File: src/rtl/root_fin_collector.sv
// Root-side sink for upward traffic: counts per-PE FIN tokens for a broadcast or
// compute phase, buffers one READ response for the controller, flags protocol errors.

`ifndef ROUTER_INFO_WIDTH
`define ROUTER_INFO_WIDTH 3
`endif
`ifndef ROUTER_ADDR_WIDTH
`define ROUTER_ADDR_WIDTH 16
`endif
`ifndef ROUTER_INFO_CONFIG
`define ROUTER_INFO_CONFIG 3'd0
`endif
`ifndef ROUTER_INFO_CALC
`define ROUTER_INFO_CALC 3'd1
`endif
`ifndef ROUTER_INFO_BROADCAST
`define ROUTER_INFO_BROADCAST 3'd2
`endif
`ifndef ROUTER_INFO_READ
`define ROUTER_INFO_READ 3'd3
`endif
`ifndef ROUTER_INFO_FIN_BROADCAST
`define ROUTER_INFO_FIN_BROADCAST 3'd4
`endif
`ifndef ROUTER_INFO_FIN_COMP
`define ROUTER_INFO_FIN_COMP 3'd5
`endif

module root_fin_collector #(
  parameter int NUM_PE     = 64,
  parameter int DATA_WIDTH = 16
) (
  input  logic                          clk,
  input  logic                          rst,
  input  logic                          in_valid,
  output logic                          in_ready,
  input  logic [`ROUTER_INFO_WIDTH-1:0] in_info,
  input  logic [`ROUTER_ADDR_WIDTH-1:0] in_addr,
  input  logic [DATA_WIDTH-1:0]         in_data,
  input  logic                          cmd_wait_bcast,
  input  logic                          cmd_wait_comp,
  input  logic                          cmd_clear,
  output logic                          fin_bcast_done,
  output logic                          fin_comp_done,
  output logic                          busy,
  output logic                          rd_valid,
  input  logic                          rd_ready,
  output logic [`ROUTER_ADDR_WIDTH-1:0] rd_addr,
  output logic [DATA_WIDTH-1:0]         rd_data,
  output logic                          proto_err
);

  localparam int CW = $clog2(NUM_PE + 1);
  localparam int PW = $clog2(NUM_PE);

  localparam logic [1:0] IDLE       = 2'd0;
  localparam logic [1:0] WAIT_BCAST = 2'd1;
  localparam logic [1:0] WAIT_COMP  = 2'd2;

  logic [1:0]                    state_q, state_d;
  logic [CW-1:0]                 count_q, count_d;
  logic [NUM_PE-1:0]             bitmap_q, bitmap_d;
  logic                          err_q, err_d;
  logic                          bdone_q, bdone_d;
  logic                          cdone_q, cdone_d;
  logic                          rd_valid_q, rd_valid_d;
  logic [`ROUTER_ADDR_WIDTH-1:0] rd_addr_q, rd_addr_d;
  logic [DATA_WIDTH-1:0]         rd_data_q, rd_data_d;

  logic          accept;
  logic [PW-1:0] pe_id;
  logic          is_read;
  logic          fin_expected;
  logic          start_any;
  logic          start_bad;

  assign in_ready = !rd_valid_q || rd_ready;
  assign accept   = in_valid && in_ready;
  assign pe_id    = in_addr[10 +: PW];
  assign is_read  = (in_info == `ROUTER_INFO_READ);

  // FINs are judged against the registered state, so a start command in the
  // same cycle does not make a concurrent FIN legal.
  assign fin_expected = ((state_q == WAIT_BCAST) && (in_info == `ROUTER_INFO_FIN_BROADCAST)) ||
                        ((state_q == WAIT_COMP)  && (in_info == `ROUTER_INFO_FIN_COMP));

  assign start_any = cmd_wait_bcast || cmd_wait_comp;
  assign start_bad = (state_q != IDLE) || (cmd_wait_bcast && cmd_wait_comp);

  always_comb begin
    state_d    = state_q;
    count_d    = count_q;
    bitmap_d   = bitmap_q;
    err_d      = err_q;
    bdone_d    = 1'b0;
    cdone_d    = 1'b0;
    rd_valid_d = rd_valid_q;
    rd_addr_d  = rd_addr_q;
    rd_data_d  = rd_data_q;

    if (rd_ready) rd_valid_d = 1'b0;

    if (cmd_clear) begin
      // Abort: the packet of this cycle is dropped silently, READ buffer survives.
      state_d  = IDLE;
      count_d  = '0;
      bitmap_d = '0;
      err_d    = 1'b0;
    end else begin
      if (accept) begin
        if (is_read) begin
          rd_valid_d = 1'b1;
          rd_addr_d  = in_addr;
          rd_data_d  = in_data;
        end else if (fin_expected) begin
          if (bitmap_q[pe_id]) begin
            err_d = 1'b1;
          end else begin
            bitmap_d[pe_id] = 1'b1;
            count_d         = count_q + 1'b1;
            if (count_d == CW'(NUM_PE)) begin
              bdone_d = (state_q == WAIT_BCAST);
              cdone_d = (state_q == WAIT_COMP);
              state_d = IDLE;
            end
          end
        end else begin
          err_d = 1'b1;
        end
      end

      if (start_any) begin
        if (start_bad) begin
          err_d = 1'b1;
        end else begin
          state_d  = cmd_wait_bcast ? WAIT_BCAST : WAIT_COMP;
          count_d  = '0;
          bitmap_d = '0;
        end
      end
    end
  end

  always_ff @(posedge clk or posedge rst) begin
    if (rst) begin
      state_q    <= IDLE;
      count_q    <= '0;
      bitmap_q   <= '0;
      err_q      <= 1'b0;
      bdone_q    <= 1'b0;
      cdone_q    <= 1'b0;
      rd_valid_q <= 1'b0;
      rd_addr_q  <= '0;
      rd_data_q  <= '0;
    end else begin
      state_q    <= state_d;
      count_q    <= count_d;
      bitmap_q   <= bitmap_d;
      err_q      <= err_d;
      bdone_q    <= bdone_d;
      cdone_q    <= cdone_d;
      rd_valid_q <= rd_valid_d;
      rd_addr_q  <= rd_addr_d;
      rd_data_q  <= rd_data_d;
    end
  end

  assign fin_bcast_done = bdone_q;
  assign fin_comp_done  = cdone_q;
  assign busy           = (state_q != IDLE);
  assign rd_valid       = rd_valid_q;
  assign rd_addr        = rd_addr_q;
  assign rd_data        = rd_data_q;
  assign proto_err      = err_q;

endmodule

File: config.mk
export PLATFORM = ihp-sg13g2
export DESIGN_NAME = root_fin_collector
export DESIGN_NICKNAME = d
export VERILOG_FILES = /design/src/rtl/root_fin_collector.sv
export SDC_FILE = /design/constraint.sdc
export NUM_CORES = 1
export LEC_CHECK = 0
export BUFFER_PORTS_ARGS = -buffer_cell sg13g2_buf_4
export CAP_MARGIN = 20
export CORE_MARGIN = 22
export CORE_UTILIZATION = 60
export CTS_CLUSTER_SIZE = 4
export DETAILED_ROUTE_END_ITERATION = 10
export GPL_TIMING_DRIVEN = 0
export PLACE_DENSITY = 0.95
export SLEW_MARGIN = 0
export SYNTH_ARGS = -nofsm -noshare
export SYNTH_HDL_FRONTEND = slang
export SYNTH_SLANG_ARGS = --single-unit
File: constraint.sdc
create_clock -name clk -period 5.5 [get_ports clk]
set_input_delay 0.55 -clock clk [delete_from_list [all_inputs] [get_ports clk]]
set_output_delay 0.55 -clock clk [all_outputs]
set_load 0.02 [all_outputs]
==> flow_summary.yaml, run 1 <==
layout:
  diodes: 0
  syn2layout_area_growth_pct: 18.6
  finalNetCount: 644
  drive_gt1_frac: 0.194
  finalNonFillerCells: 603
  n_fill_cell: 593
pwr:
  irDropWorstVdd_mv: 2.67
  power.density_nw_per_um2: 161
  p_leak_nw: 334
  p_sw_mw: 0.320
  clkPwrFrac: 0.229
  swShare: 0.178
  pwr-share-seq: 0.647
  p_int_mw: 1.48
  comb_power_share: 0.124
global_route:
  grt_max_degree: 17
  globalRouteOverflowTotal: 0
  grt_first_pass_wirelength_microns: 30600
  antenna_found_initial: 0
  grt_use_total: 0.0943
  grt_pass1_vias: 4243
clocking:
  cts_tree: "done"
  clock_latency_ns: 0.34
  numCtsBuffers: 17
  cts-root-buf: "buf_4"
  cts_hold_buf: 0
  clkTransAtPathRegs_ns: 0.04
  cts_buffer_depth: 2
  cts_max_level: 4
  cts-resized-gates: 0
  cts_setup_buffers: 0
  cts_num_sinks: 109
floorplanning:
  pin_count: 80
  dieArea_sq_um: 28600
  core_sq_um: 15100
  die_x_microns: 169
  die_h_microns: 169
  taps: 0
  start_util: 0.623
  rows: 32
synth:
  syn_area_per_cell_sq_um: 20.0
  synth_top_area_frac: 0.568
  synth_cell_type_count: 34
  ys.flop_type: "dfrbpq_1"
  netlist_instances: 471
  ys_warn_count: 1
  synth.largest_area_cell: "dfrbpq_1"
  ys_seq_elements: 109
  yosysSeqAreaShare: 0.568
  netlist_top_cells_area: "dfrbpq_1 (57%), mux2_1 (9.8%), a21oi_1 (7.3%)"
  synthesis.nets: 513
  syn-cell-area_sq_um: 9400
worst_setup_path:
  cp-start-kind: "primary input"
  reg2reg_depth: 6
  critical_path_class: "in -> reg"
  crit_required_ns: 5.71
  arrival_ns: 2.47
  end_kind: "flip-flop"
  crit_fanout: 8
placed_design:
  place_worst_setup_slack_ns: 2.96
  post-place-cells: 583
  gp_congestion: 0.533
  portBuffers: 73
  dp_hpwl_microns: 14600
timing:
  drv_fanout: 1
  timing.slew.headroom: 0.689
  hold_viol_final: 0
  finClkSkew_ns: 0.00556
  worst_slack_ns: 3.24
  setup_violations: 0
  fin_crit_sh: 0.411
  tns_ns: 0
  finalCriticalPeriod_ns: 2.26
  tightest_slew_ns: 0.780
  fmax_mhz: 442
  slew_violations: 0
  rsz0062_at_grt: "no"
detailed_routing:
  drtIter0Drc: 323
  postRouteAntennaNets: 0
  routedLengthmetal2_microns: 10300
  drc_errors: 0
  dr.max_layer_used: "Metal5"
  wl_metal4_microns: 1210
  dr_wl_metal3_microns: 7900
  dr.pass1.iters: 5
  vias: 4185
  wl_per_cell_microns: 32.4
  totalWireLength_microns: 19600
  via_per_inst: 6.94
status:
  violations: "max-fanout violations"
  status: "finished with violations"
min_path:
  hold_path_class: "reg -> reg"
  whs_path_depth: 2
job:
  drv_cap: 0
## routing by layer
layer	GRT usage	vias to the layer above
Metal1	-	2007
Metal2	0.250	1949
Metal3	0.135	214
Metal4	0.00538	15
Metal5	0.000986	-
## logic make-up after synthesis
family                 count (synthesis)  share of synthesized area
AND/OR/NAND/NOR                      169                      0.160
flip-flops                           109                      0.568
AO/OA/AOI/OAI                         91                     0.0907
multiplexers                          59                      0.131
buffers and inverters                 42                     0.0490
XOR/XNOR                               1                    0.00154
## flip-flops by register name (all words and copies together) (netlist names)
signal	cells
fin_comp_done	1
rd_data	16
rd_addr	16
rd_valid	1
state_q	2
proto_err	1
bitmap_q	64
count_q	7
fin_bcast_done	1
## power by group through the flow
stage / registers, mW / clock network (mW) / logic (mW)
6_report: 1.16 / 0.412 / 0.223
5_1_grt: 1.17 / 0.441 / 0.237
3_5_place_dp: 1.17 / 0 / 0.223
3_3_place_gp: 1.18 / 0 / 0.211
4_1_cts: 1.16 / 0.416 / 0.225
2_1_floorplan: 1.20 / 0 / 0.0790
## metrics by stage
stage	total power, mW	util	area [sq um]	hold slack, ns
floorplan	1.28	-	9400	0.260
global placement	1.39	0.693	10500	0.270
detailed placement	1.40	0.712	10700	0.274
CTS	1.80	0.739	11200	0.284
global route	1.85	0.739	11200	0.296
finish	1.80	0.739	11200	0.286
## synthesized netlist by cell type, types with 5 or more instances
master,number
nor2_1,81
buf_1,15
nand2b_1,10
nand2_1,11
a21oi_1,76
nand3b_1,6
or4_1,5
mux4_1,8
mux2_1,51
o21ai_1,8
nor2b_1,9
and2_1,8
nor3_1,11
nor2_2,6
nor4_1,5
dfrbpq_1,109
inv_1,12
## final timing paths
check	end	slack, ns	start
worst min-delay path	bitmap_q[2]$_DFF_PP0_	0.29	bitmap_q[2]$_DFF_PP0_
worst min register to register	bitmap_q[2]$_DFF_PP0_	0.29	bitmap_q[2]$_DFF_PP0_
worst max register to register	bitmap_q[1]$_DFF_PP0_	3.75	rd_valid$_DFF_PP0_
max in group asynchronous	bitmap_q[59]$_DFF_PP0_	4.29	rst
worst max-delay path	bitmap_q[1]$_DFF_PP0_	3.24	in_addr[10]
min in group asynchronous	bitmap_q[9]$_DFF_PP0_	0.69	rst
## placed cells by master, fill, tap and decap left out, types with 6 or more instances in the layout
cell and count:
nor3_1 11, nor2_2 6, nor2b_1 9, nand2_1 11
buf_1 54, mux2_1 51, a21oi_1 76, nor2_1 81
nand2b_1 10, inv_1 15, buf_8 20, mux4_1 8
o21ai_1 8, dfrbpq_1 109, nand3b_1 6, and2_1 8
buf_4 78
## worst max-delay path: stages
cell and delay, ns:
buf_16 0.06, buf_8 0.07, buf_1 0.22, buf_4 0.18, buf_1 0.21, nand2_1 0.20, nor3_1 0.65, a21oi_1 0.23
nor2_1 0.09
## final cells by class
cell class                      instances  area [sq um]  share of cell area
Inverter                               13          72.6             0.00651
Clock buffer                           17           392              0.0351
Timing Repair Buffer                  112          1340               0.120
Sequential cell                       109          5340               0.479
Buffer                                 29           388              0.0348
Clock inverter                          3          16.3             0.00146
Multi-Input combinational cell        320          3600               0.323
No activity file was read; power rests on OpenSTA's default activity.
==> run 2, diff against run 1 <==
- CORE_UTILIZATION: 60 -> 51
- PLACE_DENSITY: 0.95 -> 0.88
- clock period: 5.5 -> 2.05 ns (I/O delays scaled with it)
==> run 2 against run 1 <==
Clock skew rose by 0.00064 ns; sequential share of layout area barely moved; the run still ends with max-fanout violations unresolved; first-iteration DRC count fell by 40%; power rose to 2.7 times the previous value; critical path depth did not move; via count fell by 3.0%; clock power rose to 2.6 times the previous value; global-route usage fell by 1.5 points; design area barely moved; hold slack got worse by 0.23 ns; routed wire length fell by 4.6%; non-clock buffer count did not move; critical path type unchanged.
==> flow_summary.yaml, run 2 (synthesis gave the netlist of run 1 again) <==
status:
  status: "finished with violations"
  violations: "max-fanout violations"
clocking:
  cts_buffer_depth: 2
  cts_max_level: 4
  clock_latency_ns: 0.34
  cts-resized-gates: 0
  cts_setup_buffers: 0
  cts_tree: "done"
  cts-root-buf: "buf_4"
  cts_hold_buf: 0
  cts_num_sinks: 109
  clkTransAtPathRegs_ns: 0.04
  numCtsBuffers: 17
timing:
  tightest_slew_ns: 0.889
  rsz0062_at_grt: "no"
  drv_fanout: 1
  fmax_mhz: 518
  hold_viol_final: 0
  timing.slew.headroom: 0.646
  tns_ns: 0
  setup_violations: 0
  finalCriticalPeriod_ns: 1.93
  fin_crit_sh: 0.943
  slew_violations: 0
  finClkSkew_ns: 0.00620
global_route:
  grt_first_pass_wirelength_microns: 28800
  antenna_found_initial: 0
  grt_pass1_vias: 4262
  grt_max_degree: 17
  globalRouteOverflowTotal: 0
  grt_use_total: 0.0790
detailed_routing:
  drc_errors: 0
  vias: 4058
  postRouteAntennaNets: 0
  dr.pass1.iters: 4
  totalWireLength_microns: 18700
  wl_per_cell_microns: 31.0
  via_per_inst: 6.73
  drtIter0Drc: 193
pwr:
  irDropWorstVdd_mv: 14.6
  power.density_nw_per_um2: 431
  p_leak_nw: 502
floorplanning:
  start_util: 0.525
  taps: 0
  dieArea_sq_um: 32300
  pin_count: 80
  core_sq_um: 17900
  die_x_microns: 180
  die_h_microns: 180
  rows: 35
layout:
  largest-register: "bitmap_q"
  layout_common_cells: "dfrbpq_1 (109), nor2_1 (81), buf_4 (78)"
  fin_area_sq_um: 11200
  drive_gt1_frac: 0.196
  finalNonFillerCells: 603
  syn2layout_area_growth_pct: 18.6
  layout_commonest_cell: "dfrbpq_1"
  finalNetCount: 644
  n_fill_cell: 854
  diodes: 0
  largest_reg_flops: 64
worst_setup_path:
  crit_fanout: 8
  critical_path_class: "in -> reg"
  crit_required_ns: 2.26
  end_kind: "flip-flop"
  cp-start-kind: "primary input"
  arrival_ns: 2.14
job:
  drv_cap: 0
placed_design:
  placed_area_sq_um: 10700
  portBuffers: 73
  dp_hpwl_microns: 14400
  post-place-cells: 583
  gp_congestion: 0.497
min_path:
  hold_path_class: "in -> reg"
## run 2: cell types whose count changed in the layout (fill, tap and decap cells not counted)
| cell | delta |
|---|---|
| inv_1 | -1 |
| inv_2 | +1 |
## run 2: where the power goes
group          internal, mW  switching [mW]
combinational         0.309           0.284
sequential             3.06          0.0545
clock                 0.594           0.499
## run 2: cell type report
| type | count | area (sq um) | share of cell area |
|---|---|---|---|
| multi-input cells | 320 | 3600 | 0.323 |
| clock buffers | 17 | 392 | 0.0351 |
| repair buffers | 112 | 1340 | 0.120 |
| inverters | 13 | 74.4 | 0.00667 |
| plain buffers | 29 | 388 | 0.0348 |
| flip-flops and latches | 109 | 5340 | 0.479 |
| clock inverters | 3 | 16.3 | 0.00146 |
## run 2: layer usage
layer	global-route usage	wire length (microns)
Metal2	0.201	9530
Metal3	0.123	8240
Metal4	0.00100	883
Metal5	0	18
## run 2: critical path, stage by stage
cell and delay, ns:
buf_16 0.06, buf_8 0.06, buf_1 0.21, buf_4 0.18
buf_1 0.21, nand2_1 0.19, nor3_1 0.72, a21oi_1 0.21
nor2_1 0.09
## run 2: metrics by stage
stage | setup WS (ns) | hold WS [ns] | utilization | total power [mW]
floorplan | 0.582 | 0.260 | - | 3.43
global placement | 0.302 | 0.270 | 0.584 | 3.72
detailed placement | -0.181 | 0.273 | 0.600 | 3.75
CTS | 0.181 | 0.0358 | 0.623 | 4.83
global route | 0.0441 | 0.00897 | 0.623 | 4.94
finish | 0.118 | 0.0540 | 0.623 | 4.80
## run 2: path summary, 6_finish.rpt
path / slack [ns] / cells past startpoint / end / from
worst max-delay path: 0.12 / 9 / bitmap_q[41]$_DFF_PP0_ / in_addr[10]
worst min register to register: 0.28 / 2 / bitmap_q[55]$_DFF_PP0_ / bitmap_q[55]$_DFF_PP0_
max in group asynchronous: 1.08 / 6 / bitmap_q[26]$_DFF_PP0_ / rst
worst max register to register: 0.31 / 6 / bitmap_q[41]$_DFF_PP0_ / rd_valid$_DFF_PP0_
min in group asynchronous: 0.38 / 4 / bitmap_q[52]$_DFF_PP0_ / rst
worst min-delay path: 0.05 / 2 / rd_data[14]$_DFFE_PP0P_ / in_data[14]
==> run 3, diff against run 2 <==
- REMOVE_ABC_BUFFERS: default -> 1
==> run 3 against run 2 <==
The run still ends with max-fanout violations unresolved; setup slack better by 0.055 ns; clock-buffer cell count unchanged; clock power about the same; combinational power about the same; power about the same; sequential share of layout area up 0.87 points; first-iteration DRC count down 17%; design area down 1.8%; critical path depth up 1; non-clock buffer count down 10; die area unchanged; hold slack better by 0.0080 ns; critical endpoint is now fin_comp_done$_DFF_PP0_; highest routed layer unchanged.
==> flow_summary.yaml, run 3 (synthesis gave the netlist of run 1 again) <==
status:
  status: "finished with violations"
  violations: "max-fanout violations"
floorplanning:
  taps: 0
  pin_count: 80
  start_util: 0.525
  dieArea_sq_um: 32300
  core_sq_um: 17900
  die_h_microns: 180
  rows: 35
  die_x_microns: 180
worst_setup_path:
  reg2reg_depth: 7
  end_kind: "flip-flop"
  worst_r2r_endpoint: "fin_comp_done$_DFF_PP0_"
  reg2reg_slack_ns: 0.31
  crit_required_ns: 2.25
  arrival_ns: 2.08
  crit_fanout: 8
  cp-start-kind: "primary input"
  cp-endpoint: "fin_comp_done$_DFF_PP0_"
  critical_path_class: "in -> reg"
  rr_startpoint: "state_q[0]$_DFF_PP0_"
  cp-startpoint: "in_addr[10]"
detailed_routing:
  drtIter0Drc: 160
  via_per_inst: 6.75
  dr_wl_metal3_microns: 8410
  wl_metal4_microns: 929
  totalWireLength_microns: 19100
  vias: 4003
  postRouteAntennaNets: 0
  routedLengthmetal2_microns: 9780
  wl_per_cell_microns: 32.3
  dr.pass1.iters: 4
  dr.max_layer_used: "Metal5"
  drc_errors: 0
clocking:
  cts_buffer_depth: 2
  cts_setup_buffers: 0
  cts-root-buf: "buf_4"
  clock_latency_ns: 0.34
  cts-resized-gates: 0
  clkTransAtPathRegs_ns: 0.04
  cts_max_level: 4
  cts_num_sinks: 109
  cts_tree: "done"
  numCtsBuffers: 17
  cts_hold_buf: 0
pwr:
  pwr-share-seq: 0.650
  p_leak_nw: 511
  swShare: 0.176
  p_sw_mw: 0.846
  irDropWorstVdd_mv: 6.49
  comb_power_share: 0.124
  clkPwrFrac: 0.226
  power.density_nw_per_um2: 438
  p_int_mw: 3.95
timing:
  setup_violations: 0
  hold_viol_final: 0
  tightest_slew_ns: 0.774
  timing.hold.ws_ns: 0.0620
  rsz0062_at_grt: "no"
  drv_fanout: 1
  tns_ns: 0
  slew_violations: 0
  worst_slack_ns: 0.172
  finClkSkew_ns: 0.00319
  fin_crit_sh: 0.916
  finalCriticalPeriod_ns: 1.88
  timing.slew.headroom: 0.691
  fmax_mhz: 533
layout:
  diodes: 0
  syn2layout_area_growth_pct: 16.5
  layout_commonest_cell: "dfrbpq_1"
  finalNonFillerCells: 593
  finalNetCount: 634
  fin_area_sq_um: 11000
  layout_common_cells: "dfrbpq_1 (109), nor2_1 (81), buf_4 (80)"
  largest_reg_flops: 64
  drive_gt1_frac: 0.184
  largest-register: "bitmap_q"
  n_fill_cell: 845
global_route:
  grt_pass1_vias: 4015
  globalRouteOverflowTotal: 0
  antenna_found_initial: 0
  grt_max_degree: 17
  grt_first_pass_wirelength_microns: 28800
  grt_use_total: 0.0800
placed_design:
  place_worst_setup_slack_ns: -0.196
  post-place-cells: 572
  dp_hpwl_microns: 14700
  placed_area_sq_um: 10500
  portBuffers: 79
  gp_congestion: 0.496
min_path:
  hold_path_class: "in -> reg"
job:
  drv_cap: 0
==> run 3: worst min-delay path by stage <==
stage | start | endpoint | depth (start not counted)
floorplan | bitmap_q[18]$_DFF_PP0_ | bitmap_q[18]$_DFF_PP0_ | 2
global placement | bitmap_q[58]$_DFF_PP0_ | bitmap_q[58]$_DFF_PP0_ | 2
detailed placement | bitmap_q[47]$_DFF_PP0_ | bitmap_q[47]$_DFF_PP0_ | 2
CTS | cmd_clear | fin_bcast_done$_DFF_PP0_ | 2
global route | in_data[1] | rd_data[1]$_DFFE_PP0P_ | 2
finish | in_addr[9] | rd_addr[9]$_DFFE_PP0P_ | 2
==> run 3: stage by stage <==
step                 util  total power [mW]
global placement    0.567              3.72
CTS                 0.611              4.82
floorplan               -              3.40
global route        0.612              4.92
detailed placement  0.588              3.74
finish              0.612              4.80
==> run 3: per-layer routing <==
metal   up-vias  global-route usage
Metal1     1988                   -
Metal2     1872               0.205
Metal3      141               0.123
Metal4        2             0.00114
Metal5        -                   0
==> run 3: final cells by class <==
class / instances / area, sq um / area share
Clock buffer: 17 / 392 / 0.0358
Clock inverter: 3 / 16.3 / 0.00149
Inverter: 13 / 72.6 / 0.00662
Multi-Input combinational cell: 320 / 3600 / 0.329
Sequential cell: 109 / 5340 / 0.487
Timing Repair Buffer: 131 / 1530 / 0.140
==> run 3: critical path, cell delays in order <==
cell and delay [ns]:
buf_4 0.07, buf_1 0.12, buf_1 0.22, mux2_1 0.21, mux2_1 0.12, a221oi_1 0.19, or3_2 0.17, nand4_1 0.37
or4_1 0.31, nor4_2 0.09
==> run 3: power groups by stage <==
stage / Clock [mW] / Combinational [mW] / Sequential, mW
floorplan: 0 / 0.173 / 3.23
CTS: 1.10 / 0.599 / 3.12
finish: 1.08 / 0.593 / 3.12
detailed placement: 0 / 0.592 / 3.15
global placement: 0 / 0.557 / 3.16
global route: 1.16 / 0.630 / 3.13
